$ cat src/rtl/sram_controller.sv
// MEM-stage controller for a 32-bit asynchronous SRAM: multi-cycle load/store with pipeline stall.
// Optional misaligned-access trap is compiled in when SRAM_ALIGN_CHECK_EN is defined.
module sram_controller #(
    parameter int unsigned ADDR_WIDTH = 20,
    parameter int unsigned READ_WAIT  = 2,
    parameter int unsigned WRITE_WAIT = 2
) (
    input  logic                  clk,
    input  logic                  rst,
    input  logic [3:0]            memOp_i,
    input  logic [31:0]           physicalAddr_i,
    input  logic [31:0]           storeData_i,
    output logic [31:0]           ramData_o,
    output logic                  stall_o,
    output logic                  addrErr_o,
    output logic [ADDR_WIDTH-1:0] sram_addr_o,
    output logic [31:0]           sram_wdata_o,
    input  logic [31:0]           sram_rdata_i,
    output logic                  sram_data_oe_o,
    output logic                  sram_ce_n_o,
    output logic                  sram_oe_n_o,
    output logic                  sram_we_n_o,
    output logic [3:0]            sram_be_n_o
);
    localparam logic [3:0] OP_LW  = 4'd1;
    localparam logic [3:0] OP_LB  = 4'd2;
    localparam logic [3:0] OP_LBU = 4'd3;
    localparam logic [3:0] OP_LH  = 4'd4;
    localparam logic [3:0] OP_LHU = 4'd5;
    localparam logic [3:0] OP_SW  = 4'd6;
    localparam logic [3:0] OP_SB  = 4'd7;
    localparam logic [3:0] OP_SH  = 4'd8;

    localparam int unsigned MAX_WAIT = (READ_WAIT > WRITE_WAIT) ? READ_WAIT : WRITE_WAIT;
    localparam int unsigned CNT_W    = $clog2(MAX_WAIT + 1);
    localparam logic [CNT_W-1:0] READ_LAST  = CNT_W'(READ_WAIT - 1);
    localparam logic [CNT_W-1:0] WRITE_LAST = CNT_W'(WRITE_WAIT - 1);
    localparam logic [CNT_W-1:0] WRITE_HOLD = CNT_W'(WRITE_WAIT - 2);

    typedef enum logic [1:0] {IDLE, READ, WRITE, DONE} state_t;

    state_t           state;
    logic [CNT_W-1:0] cnt;
    logic [3:0]       op_q;
    logic [1:0]       lo_q;

    logic        op_load;
    logic        op_store;
    logic        op_valid;
    logic [31:0] st_data;
    logic [3:0]  st_be_n;
    logic [7:0]  ld_byte;
    logic [15:0] ld_half;
    logic [31:0] ld_val;
    logic        unused_addr_bits;

    assign op_load  = (memOp_i >= OP_LW) && (memOp_i <= OP_LHU);
    assign op_store = (memOp_i >= OP_SW) && (memOp_i <= OP_SH);
    assign op_valid = op_load | op_store;
    assign unused_addr_bits = ^physicalAddr_i[31:ADDR_WIDTH+2];

`ifdef SRAM_ALIGN_CHECK_EN
    logic misaligned;
    logic addr_err_q;

    always_comb begin
        case (memOp_i)
            OP_LW, OP_SW:         misaligned = physicalAddr_i[1:0] != 2'b00;
            OP_LH, OP_LHU, OP_SH: misaligned = physicalAddr_i[0];
            default:              misaligned = 1'b0;
        endcase
    end

    assign addrErr_o = addr_err_q;
`else
    assign addrErr_o = 1'b0;
`endif

    always_comb begin
        st_data = storeData_i;
        st_be_n = '0;
        case (memOp_i)
            OP_SH: begin
                st_data = {2{storeData_i[15:0]}};
                st_be_n = physicalAddr_i[1] ? 4'b0011 : 4'b1100;
            end
            OP_SB: begin
                st_data = {4{storeData_i[7:0]}};
                st_be_n = ~(4'b0001 << physicalAddr_i[1:0]);
            end
            default: ;
        endcase
    end

    // Extraction sits in front of the result register, so ramData_o holds the
    // extended value of the word sampled on the last READ cycle.
    always_comb begin
        case (lo_q)
            2'd0:    ld_byte = sram_rdata_i[7:0];
            2'd1:    ld_byte = sram_rdata_i[15:8];
            2'd2:    ld_byte = sram_rdata_i[23:16];
            default: ld_byte = sram_rdata_i[31:24];
        endcase
        ld_half = lo_q[1] ? sram_rdata_i[31:16] : sram_rdata_i[15:0];
        case (op_q)
            OP_LB:   ld_val = {{24{ld_byte[7]}}, ld_byte};
            OP_LBU:  ld_val = {24'h0, ld_byte};
            OP_LH:   ld_val = {{16{ld_half[15]}}, ld_half};
            OP_LHU:  ld_val = {16'h0, ld_half};
            default: ld_val = sram_rdata_i;
        endcase
    end

    always_comb begin
        case (state)
            IDLE:        stall_o = op_valid;
            READ, WRITE: stall_o = 1'b1;
            default:     stall_o = 1'b0;
        endcase
    end

    always_ff @(posedge clk) begin
        if (rst) begin
            state          <= IDLE;
            cnt            <= '0;
            op_q           <= '0;
            lo_q           <= '0;
            ramData_o      <= '0;
            sram_addr_o    <= '0;
            sram_wdata_o   <= '0;
            sram_data_oe_o <= 1'b0;
            sram_ce_n_o    <= 1'b1;
            sram_oe_n_o    <= 1'b1;
            sram_we_n_o    <= 1'b1;
            sram_be_n_o    <= '1;
`ifdef SRAM_ALIGN_CHECK_EN
            addr_err_q     <= 1'b0;
`endif
        end else begin
            case (state)
                IDLE: begin
                    if (op_valid) begin
                        op_q <= memOp_i;
                        lo_q <= physicalAddr_i[1:0];
                        cnt  <= '0;
`ifdef SRAM_ALIGN_CHECK_EN
                        if (misaligned) begin
                            state      <= DONE;
                            addr_err_q <= 1'b1;
                            if (op_load)
                                ramData_o <= '0;
                        end else
`endif
                        if (op_load) begin
                            state          <= READ;
                            sram_addr_o    <= physicalAddr_i[ADDR_WIDTH+1:2];
                            sram_be_n_o    <= '0;
                            sram_data_oe_o <= 1'b0;
                            sram_ce_n_o    <= 1'b0;
                            sram_oe_n_o    <= 1'b0;
                        end else begin
                            state          <= WRITE;
                            sram_addr_o    <= physicalAddr_i[ADDR_WIDTH+1:2];
                            sram_wdata_o   <= st_data;
                            sram_be_n_o    <= st_be_n;
                            sram_data_oe_o <= 1'b1;
                            sram_ce_n_o    <= 1'b0;
                            sram_we_n_o    <= 1'b0;
                        end
                    end
                end
                READ: begin
                    cnt <= cnt + 1'b1;
                    if (cnt == READ_LAST) begin
                        state       <= DONE;
                        ramData_o   <= ld_val;
                        sram_ce_n_o <= 1'b1;
                        sram_oe_n_o <= 1'b1;
                        sram_be_n_o <= '1;
                    end
                end
                WRITE: begin
                    cnt <= cnt + 1'b1;
                    // we_n rises one cycle early so addr/data/be are held past the write pulse
                    if (cnt == WRITE_HOLD)
                        sram_we_n_o <= 1'b1;
                    if (cnt == WRITE_LAST) begin
                        state          <= DONE;
                        sram_ce_n_o    <= 1'b1;
                        sram_we_n_o    <= 1'b1;
                        sram_data_oe_o <= 1'b0;
                        sram_be_n_o    <= '1;
                    end
                end
                DONE: begin
                    state <= IDLE;
`ifdef SRAM_ALIGN_CHECK_EN
                    addr_err_q <= 1'b0;
`endif
                end
                default: state <= IDLE;
            endcase
        end
    end
endmodule

$ cat config.mk
export PLATFORM = ihp-sg13g2
export DESIGN_NAME = sram_controller
export DESIGN_NICKNAME = d
export VERILOG_FILES = /design/src/rtl/sram_controller.sv
export SDC_FILE = /design/constraint.sdc
export NUM_CORES = 1
export LEC_CHECK = 0
export BUFFER_PORTS_ARGS = -buffer_cell sg13g2_buf_4
export CORE_AREA = 20 20 155 158
export DETAILED_ROUTE_END_ITERATION = 7
export DIE_AREA = 0 0 175 178
export HOLD_SLACK_MARGIN = 0.05
export PLACE_DENSITY = 0.91
export SLEW_MARGIN = 20
export SYNTH_ARGS = -nofsm -noshare
export SYNTH_HDL_FRONTEND = slang
export SYNTH_SLANG_ARGS = --single-unit
$ cat constraint.sdc
create_clock -name clk -period 1.9 [get_ports clk]
set_input_delay 0.19 -clock clk [delete_from_list [all_inputs] [get_ports clk]]
set_output_delay 0.19 -clock clk [all_outputs]
set_load 0.01 [all_outputs]
# Yosys cells after proc, flatten, opt, wreduce, memory -nomap -nowiden
# Index checks and enable logic that the tools add are counted.
[totals]
wordCells = 90
mem_bits_rw = 0
input_bits = 102
latch_bits = 0
output_inout_bits = 94
rom_bits = 0
n_memories = 0
reg_bits = 102
[op_classes]
div = 0
add_sub_neg = 1
n_mul = 0
n_shift = 1
n_reduce_logical = 18
muxes = 32
eq_ne = 19
n_lt_le_gt_ge = 4
bitwise_logic = 3
[op_table]
columns = ["cell", "count"]
rows = [
  ["$pmux W32 S4", 1],
  ["$pmux W32 S2", 1],
  ["$pmux W8 S3", 1],
  ["$mux W16", 1],
  ["$mux W4", 4],
  ["$pmux W4 S2", 2],
  ["$eq A4 B3 Y1 const B", 3],
  ["$mux W1", 11],
  ["$ne A2 B2 Y1 const B", 5],
  ["$pmux W1 S2", 5],
  ["$reduce_and A3 Y1", 3],
  ["$eq A4 B2 Y1 const B", 2],
  ["$mux W2", 4],
  ["$reduce_and A2 Y1", 4],
  ["$reduce_and A4 Y1", 2],
  ["$eq A2 B1 Y1 const B", 3],
  ["$eq A2 B2 Y1 const B", 3],
  ["$logic_not A2 Y1", 3],
  ["$pmux W2 S3", 1],
  ["$reduce_bool A2 Y1", 3],
  ["$eq A4 B4 Y1 const B", 1],
  ["$ge A4 B1 Y1 const B", 1],
  ["$ge A4 B3 Y1 const B", 1],
  ["$le A4 B3 Y1 const B", 1],
  ["other kinds (11)", 12],
]

# Logic depth before layout (Yosys ltp)
# Gate-level depths: netlist of run 1.
[logic_depth]
word_depth = 6
depth_mapped = 8

# Least setup slack after synthesis of run 1
# OpenSTA, ideal clock, no wires.
[synth_timing]
path_kind = "input -> register"
from = "in memOp_i[0]"
to = "reg sram_addr_o[10]"
setup_time_ns = 0.128
stages = 7
t_arrival_ns = 0.970
path_slack_ns = 0.801
t_required_ns = 1.772
path_cell_list = "nor3_2 -> xnor2_1 -> nand2b_1 -> buf_8 -> buf_16 -> nand2_2 -> a21oi_2"
[synth_via]
elab_chain_len = 4
word_cells_on_any_way = 8
cone_classes = "order compare (4); bitwise (1); reduce/logical (3)"
[synth_lines]
columns = ["element", "line", "rtl"]
rows = [
  ["from (decl)", "10", "input logic [3:0] memOp_i,"],
  ["$ge A4 B1 Y1 (tied with other cells)", "57", "assign op_load = (memOp_i >= OP_LW) && (memOp_i <= OP_LHU);"],
  ["$logic_and A1 B1 Y1 (on tied branches)", "57, 58", ""],
  ["$or A1 B1 Y1 *", "59", "assign op_valid = op_load | op_store;"],
  ["$reduce_and A2 Y1 (no line) *", "-", ""],
  ["to (signal assigned)", "156", "sram_addr_o <= physicalAddr_i[ADDR_WIDTH+1:2];"],
  ["to (signal assigned)", "163", "sram_addr_o <= physicalAddr_i[ADDR_WIDTH+1:2];"],
  ["to (decl)", "16", "output logic [ADDR_WIDTH-1:0] sram_addr_o,"],
]
# Every way passes the cells marked *; elsewhere a longest branch is shown, timed or not.
# A chain may end at the register's enable or synchronous reset.

# Worst setup path after layout of run 1
[layout_timing]
from = "in memOp_i[0]"
to = "reg sram_addr_o[3]"
# Same word-level chain as after synthesis.

==> impl_summary.md, run 1 <==
STA
The count of endpoints failing hold in the final timing report is 0. The measured slew at the worst slew-check pin is approximately 0.37 ns. The worst slack on hold paths is 0.06887 ns. The tightest slew margin relative to the limit is a little under nine tenths. For the final database, setup skew stands at 0.007025 ns.

The worst path uses 95.58% of the clock period. Setup repair after global routing left no endpoint under its margin. Setup violations remaining at the end of the flow were counted as 0. The maximum operating frequency is 0.5507 GHz.

Counting I/O delays and the setup requirement, the final critical path takes 1.816 ns. The worst setup slack after layout is roughly 0.084 ns. The max-fanout violation count is 1.

The total count of max-transition violations in the final report came to 0. In the final timing run, aggregate negative setup slack is 0 ns.

CTS
In this run, post-CTS repair resized a total of 0 instances. TritonCTS built the clock tree. The clock sink count is 102. The clock tree root driver cell is sg13g2_buf_4. The CTS buffer count is 17. Buffers added to address setup during post-CTS repair amount to 0.

Clock-pin slew was measured on the worst setup and hold paths at 0.04 ns. The number of buffers on the longest clock path is 2. The deepest level of the CTS H-tree is 4. The clock network latency to the later pin of the worst-skew pair is 0.34 ns.

Setup path
The worst setup path is launched from an input pin. The worst setup path is captured at a register. Counting stages on the worst path, the most repeated cell is sg13g2_dlygate4sd3_1. Among cell families on the critical path, the largest total delay comes from buffers and inverters. The critical path starts at memOp_i[0]. Walking the worst path, the cells encountered are dlygate4sd3_1 > buf_4 > nor3_2 > xnor2_1 > nand2b_1 > nand2_1 > a21oi_1 > dlygate4sd3_1. The number of buffers and inverters on the critical path is 3.

The worst setup path is of the in2reg kind. At the worst endpoint, the required time is 2.12 ns. The data arrival at the endpoint of the critical path is 2.04 ns. The largest single stage delay on the critical path is 0.38 ns. The largest fanout on the critical path is 8. The library cell contributing the largest single delay on the critical path is sg13g2_dlygate4sd3_1.

The startpoint identified for the worst register-to-register timing path is state[0].

Floorplan
The number of top-level pins is 196. The die height is 178 microns. The total area inside the core boundary comes to 17780 sq um.

The number of tap cells added at floorplan is 0. The chip width is ~180 microns. The number of rows in the core area is 35. Once the floorplan was initialized, standard cells occupied 56.17% of the core. The die covers 31150 sq um.

Place
The final estimated routing congestion in global placement is between 0.5 and 0.6. The total of buffers placed on input and output ports is 184. The post-placement setup slack is 0.2798 ns. Detailed placement ended at an HPWL of approximately 21000 microns.

Logic synthesis
After synthesis, the netlist uses 33 different library cells. The post-synthesis xor/xnor area fraction is 0.1453%. The main combinational cell family by area after synthesis is compound AO/OA/AOI/OAI gates. Of all cell types, the one taking the most synthesized area is sg13g2_dfrbpq_1.

In this run the biggest area consumer among cell types represents 50.03% of the synthesized area. Sequential cells were found to cover 50.03% of the synthesized design area. The mapped cell area is about 10000 sq um. The mux cell area share after synthesis is 5.123%.

The synthesized flop and latch total is ~100. The most used flip-flop cell after synthesis is sg13g2_dfrbpq_1. The share of the synthesized area in compound gates (AO/OA/AOI/OAI) is 21.48%. A synthesized cell averages 16.87 sq um. The gate count after technology mapping is around 590. Summing the areas of all and, or, nand and nor instances in the mapped netlist gives 15.66% of the synthesized area. For this run, the number of Yosys warnings is 1. Sorting the synthesized cells by area gives the leading types as sg13g2_dfrbpq_1 50%, sg13g2_a21oi_1 8.4%, sg13g2_o21ai_1 5.4%.

Min path
The startpoint identified for the worst hold timing path is storeData_i[27]. The worst hold path class is in2reg.

Finish
The proportion of layout cells with a drive suffix above 1 is a little over a quarter. The relative area change from synthesis to final layout is 42.05%. Leaving out fill and tap cells, the most frequent cell in the layout is sg13g2_buf_4. 0 antenna diodes ended up in the layout.

For this run, the post-layout net count is between 1000 and 1500. The filler cell count is 665. Measured on the finished design, the core utilization comes to 79.80%. In the layout the commonest cells are 185 x sg13g2_buf_4, 102 x sg13g2_dfrbpq_1, 102 x sg13g2_tiehi.

Global routing
For this run the aggregate overflow at the end of global routing stands at 0. Entering global routing, the biggest net connects 17 pins. The wire length of the first global-routing pass is 40970 microns.

The number of global-route vias before repair came to 5580. The initial antenna violation count is 1. Global routing used a little under an eighth of the available tracks.

Route
The final layout contains routed wiring with a total length of about 27000 microns. In the routed design, unresolved DRC markers number 0. Dividing the detail-routed via count by the number of cells gives just under 6. After detailed routing, the wire length on Metal2 is 14290 microns. The Metal4 routed wirelength is 1637 microns. The length of the first detailed-routing pass in iterations is 5.

After detailed routing, the average wire length per cell comes to 28.98 microns. Wire segments on Metal3 add up to 11550 microns in the final route. The highest metal layer with signal wires is Metal4.

Detailed routing inserted a total of roughly 5600 vias. The number of DRC violations after detailed-routing iteration 0 is between 300 and 400. The count of antenna-violating nets left after detailed routing is 0.

Status
The final reports fail on fanout limit. The flow ran to the end, but the final reports show violations.

Pwr
The power per cell area is approximately 370 nW/um^2. VDD sags by at most 0.006425 V. In this run the static leakage power is 354.5 nW.

Flow run
Max-cap violations in this run came to 0.
[worst register-to-register path, delay by kind of cell, from the launching register on]
kind	cells	stage delay, ns
buf+inv	3	0.50
flops	1	0.23
simple gates	1	0.17
compound gates	3	0.50
[layer usage]
layer,vias to the layer above,GRT usage [%]
Metal1,2745,-
Metal2,2638,31.18
Metal3,251,16.93
Metal4,0,0.8560
Metal5,-,0
[cells in the mapped netlist, types with 13 or more instances]
master,count
sg13g2_a21oi_1,93
sg13g2_a21oi_2,22
sg13g2_a221oi_1,14
sg13g2_a22oi_1,18
sg13g2_buf_1,20
sg13g2_buf_2,14
sg13g2_dfrbpq_1,102
sg13g2_mux2_1,25
sg13g2_nand2_1,63
sg13g2_nand2_2,20
sg13g2_nor2_1,49
sg13g2_nor2b_1,13
sg13g2_nor3_1,13
sg13g2_o21ai_1,60
[what timing repair did]
action / CTS / global route
setup endpoints to repair: 0 / 0
endpoints found under the hold margin: 35 / 1
hold buffers: 36 / 1
[state kept, by name, summed over array words and instances, names as in the netlist]
signal	cells
ramData_o	32
sram_addr_o	20
cnt	2
sram_data_oe_o	1
sram_wdata_o	32
op_q	4
sram_oe_n_o	1
lo_q	2
sram_be_n_o	4
sram_we_n_o	1
state	2
sram_ce_n_o	1
[cell families (layout without fill, tap and decap cells)]
family	Yosys count	in the layout
AOI/OAI and AO/OA	210	210
DFF	102	102
muxes	27	27
and+or+nand+nor	188	188
other	2	103
xor gates and xnor gates	1	1
buffers and inverters	62	317
[power by group]
group	switching (mW)	total (mW)	internal, mW
registers	0.0795	3.17	3.09
clock network	0.561	1.21	0.652
logic	0.450	0.878	0.427
[stage by stage]
stage,instances,instance area [sq um],power [mW]
after floorplan,693,10720,3.648
after global placement,884,13140,3.962
after detailed placement,884,13140,3.996
after CTS,947,14170,5.241
after global routing,948,14190,5.439
final,948,14190,5.259
[layout make-up]
| class | instances | area (sq um) | share of cell area [%] |
|---|---|---|---|
| Tie cell | 103 | 747.5 | 5.269 |
| Clock buffer | 17 | 391.9 | 2.762 |
| Timing Repair Buffer | 280 | 3707 | 26.13 |
| Inverter | 10 | 54.43 | 0.3836 |
| Sequential cell | 102 | 4997 | 35.22 |
| Clock inverter | 10 | 54.43 | 0.3836 |
| Multi-Input combinational cell | 426 | 4237 | 29.86 |
[final timing paths]
| kind | end | slack [ns] | cells after the start |
|---|---|---|---|
| min | sram_wdata_o[27] | 0.07 | 3 |
| min reg2reg | sram_addr_o[18] | 0.31 | 2 |
| max | sram_addr_o[3] | 0.08 | 8 |
| max reg2reg | sram_wdata_o[25] | 0.34 | 7 |
Note: power is estimated with default switching activity, not from simulation.
==> inputs of run 2 (changes only) <==
--- a/config.mk
+++ b/config.mk
@@ -9,7 +9,9 @@
 export CORE_AREA = 20 20 155 158
 export DETAILED_ROUTE_END_ITERATION = 7
 export DIE_AREA = 0 0 175 178
+export GPL_ROUTABILITY_DRIVEN = 1
 export HOLD_SLACK_MARGIN = 0.05
+export MAX_ROUTING_LAYER = Metal4
 export PLACE_DENSITY = 0.91
 export SLEW_MARGIN = 20
 export SYNTH_ARGS = -nofsm -noshare
==> impl_summary.md, run 2 (synthesis results as in run 1) <==
Finish
The final non-filler cell area came to 14190 sq um (unchanged). The relative area change from synthesis to final layout is 42.05% (unchanged). The number of nets in the layout is 1042 (unchanged). The commonest non-fill, non-tap cell in the layout is sg13g2_buf_4. Leaving out fill and tap cells, the most frequent cells in the layout are 185 x sg13g2_buf_4, 102 x sg13g2_dfrbpq_1, 102 x sg13g2_tiehi. The total inserted antenna cells is 0 (unchanged). The filler cell count is 665 (unchanged). The final standard cell utilization of the core was 79.80% (unchanged). The proportion of layout cells with a drive suffix above 1 came to 26.58% (unchanged). In the final layout, the registers with the most flip-flops are ramData_o: 32 flops, sram_wdata_o: 32 flops, sram_addr_o: 20 flops.

Place
The total of buffers placed on input and output ports is 184 (unchanged). The final estimated routing congestion in global placement is 0.7404 (+25%). The placed wire-length estimate came to 20750 microns (unchanged).

The placed cell area is 13140 sq um (unchanged).

STA
The worst clock skew on the final layout is 0.007814 ns (+0.0007886 ns). The clock period minus final worst setup slack is 1.815 ns (-0.001309 ns). The count of endpoints failing hold in the final timing report was 0 (unchanged). The tightest slew margin relative to the limit came to 85.77% (+0.67 points). The final sum of negative setup slack was 0 ns (unchanged). The number of setup violations in the final report is 0 (unchanged). The measured slew at the worst slew-check pin is 0.3567 ns (-0.01678 ns).

The max-fanout violation count is 1 (unchanged). Setup repair after global routing left no endpoint under its margin. The share of the cycle needed by the critical path after routing is 95.51% (about the same).

The total count of max-transition violations in the final report is 0 (unchanged). The maximum operating frequency is 0.5510 GHz (about the same).

Floorplan
The die outline area is 31150 sq um (unchanged). The effective utilization at floorplan was 56.17% (unchanged). The floorplan core area came to 17780 sq um (unchanged). The chip width is 175 microns (unchanged). The number of top-level pins was 196 (unchanged). The die height was 178 microns (unchanged). The number of tap cells added at floorplan is 0 (unchanged).

The number of rows in the core area was 35 (unchanged).

CTS
The deepest level of the CTS H-tree is 4 (unchanged). The quantity of gates resized following cts is 0 (unchanged). The CTS buffer count is 17 (unchanged).

The clock tree root driver cell is sg13g2_buf_4. The number of buffers on the longest clock path was 2 (unchanged). TritonCTS built the clock tree. The clock sink count is 102 (unchanged). The clock slew seen by the registers of the worst setup and hold paths was 0.04 ns (about the same).

The clock network latency to the later pin of the worst-skew pair was 0.34 ns (about the same).

Route
The routed length per placed instance is 28.91 microns (-0.24%). The total length of routed wires is 27410 microns (-0.24%). The vias per cell is 5.903 (-0.67%). The count of antenna-violating nets left after detailed routing is 0 (unchanged). The DRC violation count after routing came to 0 (unchanged). The length of the first detailed-routing pass in iterations is 4 (-1). The detailed-route via count is 5596 (-0.67%).

The number of DRC violations after detailed-routing iteration 0 came to 376 (+3.6%).

Global routing
The wire length of the first global-routing pass was 41110 microns (+0.35%). The initial antenna violation count was 0 (-1). The global-route total usage across every layer is 16.41% (+4.7 points). The final global-route overflow total came to 0 (unchanged). The number of global-route vias before repair is 5599 (+0.34%).

The largest net degree at the start of global routing is 17 (unchanged).

Setup path
The data arrival at the endpoint of the critical path is 2.04 ns (about the same). The required time of the worst setup path is 2.12 ns (about the same). The largest stage delay on the critical path is 0.38 ns (about the same). The class of the most critical setup path is in2reg.

The library cell contributing the largest single delay on the critical path is sg13g2_dlygate4sd3_1. Traced cell by cell, the critical path runs through dlygate4sd3_1 > buf_4 > nor3_2 > xnor2_1 > nand2b_1 > nand2_1 > a21oi_1 > dlygate4sd3_1. Counting stages on the worst path, the most repeated cell is sg13g2_dlygate4sd3_1.

The endpoint kind of the worst setup timing path is a register. STA classifies the critical path startpoint as an input pin. The largest fanout on the critical path came to 8 (unchanged).

Pwr
The fraction of power spent switching nets came to 20.75% (+0.022 points). The post-layout total power is 5.261 mW (about the same). The part of the power in registers is 60.2% (about the same). The internal power consumption is 4.169 mW (about the same). The net switching power of the design is 1.092 mW (+0.13%). The worst supply voltage drop on vdd is 0.006429 V (about the same). The leakage component of the power is 354.5 nW (unchanged). The power share of the combinational group is 16.7% (about the same). The clock share of power is 23.1% (about the same). The power per cell area came to 370.8 nW/um^2 (about the same).

Status
The final reports fail on fanout limit. The run finished, with violations left.

Min path
The min-delay analysis places its worst path in the category in2reg.

Flow run
The number of max-cap violations is 0 (unchanged).
==> run 2: cell counts in the layout (fill, tap and decap cells not counted) <==
No cell type changed its count.
==> run 2: what timing repair did <==
item	in CTS	in global routing
setup buffers	0	0
hold endpoints to repair	35	1
hold buffers	36	1
setup endpoints to repair	0	0
==> run 2: worst paths after layout <==
kind                                      start               end  slack [ns]  cells after the start
worst max-delay path                 memOp_i[0]    sram_addr_o[3]        0.09                      8
worst min-delay path            storeData_i[29]  sram_wdata_o[29]        0.07                      3
worst max register to register         state[0]  sram_wdata_o[28]        0.35                      7
worst min register to register  sram_addr_o[18]   sram_addr_o[18]        0.30                      2
==> run 2: metrics by stage <==
step                std cells  worst slack [ns]  hold slack [ns]
floorplan                 693            0.8014           0.2851
global placement          884            0.3677           0.2836
detailed placement        884            0.2798           0.2945
CTS                       947            0.1500          0.05452
global route              948          0.009814          0.05208
finish                    948           0.08528          0.07113
==> run 2: worst max-delay path, delay by kind of cell <==
family / cells / cell delay [ns]
compound gates: 1 / 0.08
simple gates: 3 / 0.68
xor+xnor: 1 / 0.23
buf+inv: 3 / 0.86
==> run 2: final cells by class <==
type                    count  area (sq um)  share of cell area, %
tie cells                 103         747.5                  5.269
repair buffers            280          3707                  26.13
multi-input cells         426          4237                  29.86
inverters                  10         54.43                 0.3836
clock inverters            10         54.43                 0.3836
clock buffers              17         391.9                  2.762
flip-flops and latches    102          4997                  35.22
==> run 2: metal layers <==
metal / vias to the layer above / track usage [%] / wire (microns)
Metal4: 0 / 1.048 / 1866
Metal1: 2743 / - / -
Metal5: - / - / 0
Metal2: 2587 / 30.96 / 14030
Metal3: 266 / 17.01 / 11510
==> run 2: power by group through the flow <==
stage | logic, mW | registers, mW | clock network (mW)
final | 0.876 | 3.17 | 1.22
after detailed placement | 0.800 | 3.20 | 0
after floorplan | 0.451 | 3.20 | 0
after CTS | 0.852 | 3.16 | 1.23
after global placement | 0.773 | 3.19 | 0
after global routing | 0.946 | 3.18 | 1.32
==> inputs of run 3 (changes only) <==
--- a/config.mk
+++ b/config.mk
@@ -7,12 +7,14 @@
 export LEC_CHECK = 0
 export BUFFER_PORTS_ARGS = -buffer_cell sg13g2_buf_4
 export CORE_AREA = 20 20 155 158
+export CTS_CLUSTER_SIZE = 6
 export DETAILED_ROUTE_END_ITERATION = 7
 export DIE_AREA = 0 0 175 178
 export GPL_ROUTABILITY_DRIVEN = 1
 export HOLD_SLACK_MARGIN = 0.05
 export MAX_ROUTING_LAYER = Metal4
 export PLACE_DENSITY = 0.91
+export REMOVE_ABC_BUFFERS = 1
 export SLEW_MARGIN = 20
 export SYNTH_ARGS = -nofsm -noshare
 export SYNTH_HDL_FRONTEND = slang
==> impl_summary.md, run 3 (synthesis results as in run 1) <==
Status
The run finished, with violations left. The final reports fail on fanout limit.

Global routing
The global-route total usage across every layer is 15.56% (-0.85 points). The Metal3 track demand over resource is 15.25% (-1.8 points). The number of global-route vias before repair is 5466 (-2.4%). The final global-route overflow total is 0 (unchanged). The wire length of the first global-routing pass is 39430 microns (-4.1%). The Metal4 capacity usage during global routing is 0.7527% (-0.30 points). The Metal2 capacity usage during global routing came to 30.77% (-0.19 points).

In this run the most used layer during global routing was Metal2. The initial antenna violation count was 0 (unchanged). The largest net degree at the start of global routing came to 17 (unchanged).

STA
The maximum operating frequency came to 0.5863 GHz (+6.4%). The clock period minus final worst setup slack was 1.706 ns (-0.1092 ns). The max-fanout violation count is 1 (unchanged). The worst slack on hold paths is 0.06827 ns (-0.002858 ns). The measured slew at the worst slew-check pin is 0.4453 ns (+0.08864 ns). The worst setup slack after layout is 0.1944 ns (+0.1092 ns).

The total count of max-transition violations in the final report was 0 (unchanged). The number of setup violations in the final report is 0 (unchanged). The share of the cycle needed by the critical path after routing was 89.77% (-5.7 points).

The tightest slew margin relative to the limit is 82.24% (-3.5 points). The count of endpoints failing hold in the final timing report is 0 (unchanged). The worst clock skew on the final layout is 0.005056 ns (-0.002758 ns). Setup repair after global routing left no endpoint under its margin.

Floorplan
The floorplan core area came to 17780 sq um (unchanged). The die height is 178 microns (unchanged). The number of top-level pins is 196 (unchanged).

The die outline area is 31150 sq um (unchanged). The chip width was 175 microns (unchanged). The effective utilization at floorplan is 56.17% (unchanged). The number of rows in the core area was 35 (unchanged). The number of tap cells added at floorplan is 0 (unchanged).

CTS
The clock slew seen by the registers of the worst setup and hold paths is 0.04 ns (about the same). TritonCTS built the clock tree. The number of buffers on the longest clock path came to 2 (unchanged).

The clock sink count is 102 (unchanged). The tree is rooted in a sg13g2_buf_4. The deepest level of the CTS H-tree is 4 (unchanged). The CTS buffer count is 17 (unchanged). The post-CTS setup repair buffer count is 0 (unchanged).

The quantity of gates resized following cts is 0 (unchanged). The clock network latency to the later pin of the worst-skew pair was 0.34 ns (about the same).

Route
The number of DRC violations after detailed-routing iteration 0 is 360 (-4.3%). The vias per cell is 5.897 (-0.10%). The DRC violation count after routing is 0 (unchanged).

The length of the first detailed-routing pass in iterations came to 4 (unchanged). The count of antenna-violating nets left after detailed routing is 0 (unchanged). The detailed-route via count is 5602 (+0.11%). The routed length per placed instance is 28.02 microns (-3.1%). The total length of routed wires is 26620 microns (-2.9%).

Setup path
The largest stage delay on the critical path came to 0.37 ns (about the same). The kind of start point of the critical path is an input pin. The worst setup path is captured at a register. In this run the critical register-to-register path is captured at ramData_o[28]. The library cell contributing the largest single delay on the critical path is sg13g2_dlygate4sd3_1. The data arrival at the endpoint of the critical path is 1.91 ns (-0.13 ns). The worst register-to-register path begins at state[0]. The class of the most critical setup path is in2reg.

In this run the worst setup path begins at memOp_i[0]. The worst setup path endpoint is sram_addr_o[2]. The largest fanout on the critical path is 8 (unchanged).

The required time of the worst setup path is 2.11 ns (about the same). The worst reg2reg path depth is 6 (-1). The flop-to-flop setup slack came to 0.39 ns (+0.04 ns). Walking the worst path, the cells encountered are dlygate4sd3_1 > buf_4 > nor3_2 > xnor2_1 > nand2b_1 > buf_1 > nand2_1 > a21oi_1.

Finish
The proportion of layout cells with a drive suffix above 1 is 26.63% (+0.049 points). The number of nets in the layout is 1044 (+0.19%). The final non-filler cell area came to 14220 sq um (+0.22%). In the layout the commonest cells are 186 x sg13g2_buf_4, 102 x sg13g2_dfrbpq_1, 102 x sg13g2_tiehi. Leaving out fill and tap cells, the most frequent cell in the layout is sg13g2_buf_4. The largest registers in the layout are ramData_o: 32 flops, sram_wdata_o: 32 flops, sram_addr_o: 20 flops.

The relative area change from synthesis to final layout is 42.36%. The non-filler instance count after layout was 950 (+0.21%). The filler cell count came to 668 (+0.45%).

The total inserted antenna cells was 0 (unchanged).

Pwr
The worst supply voltage drop on vdd is 0.008154 V (+27%). The power per cell area is 367.8 nW/um^2 (-0.80%). The leakage component of the power is 348.9 nW (-1.6%).

Place
The total of buffers placed on input and output ports is 184 (unchanged). The final estimated routing congestion in global placement was 0.7496 (+1.2%). The placed cell area is 13150 sq um (+0.11%).

The number of placed instances with taps included is 885 (+0.11%). The placed wire-length estimate came to 20820 microns (+0.35%). The post-placement setup slack is 0.2768 ns (-0.003016 ns).

Min path
The worst hold path class is in2reg.

Flow run
The number of max-cap violations is 0 (unchanged).
[run 3: cell types whose count changed in the layout (fill, tap and decap cells not counted), sizes merged]
cell | before | now
dlygate4sd3 | 37 | 38
buf | 260 | 261
[run 3: cell type report]
| cell class | instances | area (sq um) | area share (%) |
|---|---|---|---|
| Sequential cell | 102 | 4997 | 35.14 |
| Multi-Input combinational cell | 426 | 4237 | 29.79 |
| Timing Repair Buffer | 282 | 3738 | 26.29 |
| Tie cell | 103 | 747.5 | 5.257 |
| Clock buffer | 17 | 391.9 | 2.756 |
| Clock inverter | 10 | 54.43 | 0.3828 |
| Inverter | 10 | 54.43 | 0.3828 |
[run 3: timing repair]
action                     4_1_cts  5_1_grt
hold endpoints to repair        38        2
setup endpoints to repair        0        0
hold buffers                    36        2
[run 3: critical path, delay by kind of cell]
family          cells  cell delay, ns
simple gates        3            0.59
xor+xnor            1            0.29
buf+inv             3            0.74
compound gates      1            0.09
[run 3: metal layers]
layer	wire length (microns)	share of wire, %
Metal5	0	0
Metal4	1821	6.8
Metal3	10720	40
Metal2	14070	53
[run 3: how the worst min path moves through the flow]
stage,startpoint,end,slack [ns],cells past startpoint
3_3_place_gp,sram_addr_o[4],sram_addr_o[4],0.29,2
6_report,storeData_i[26],sram_wdata_o[26],0.07,3
5_1_grt,storeData_i[8],sram_wdata_o[24],0.05,3
3_5_place_dp,sram_addr_o[8],sram_addr_o[8],0.29,2
4_1_cts,storeData_i[25],sram_wdata_o[25],0.05,3
2_1_floorplan,rst,lo_q[0],0.24,1
[run 3: where the power goes]
group,internal (mW),switching (mW)
clock network,0.652,0.536
registers,3.09,0.0780
logic,0.430,0.444
[run 3: metrics by stage]
step           setup TNS [ns]  utilization [%]  total power, mW
3_3_place_gp                0            73.97            3.959
3_5_place_dp                0            73.97            3.999
2_1_floorplan          -14.34                -            3.548
4_1_cts                     0            79.79            5.235
5_1_grt                     0            79.97            5.406
6_report                    0            79.97            5.230
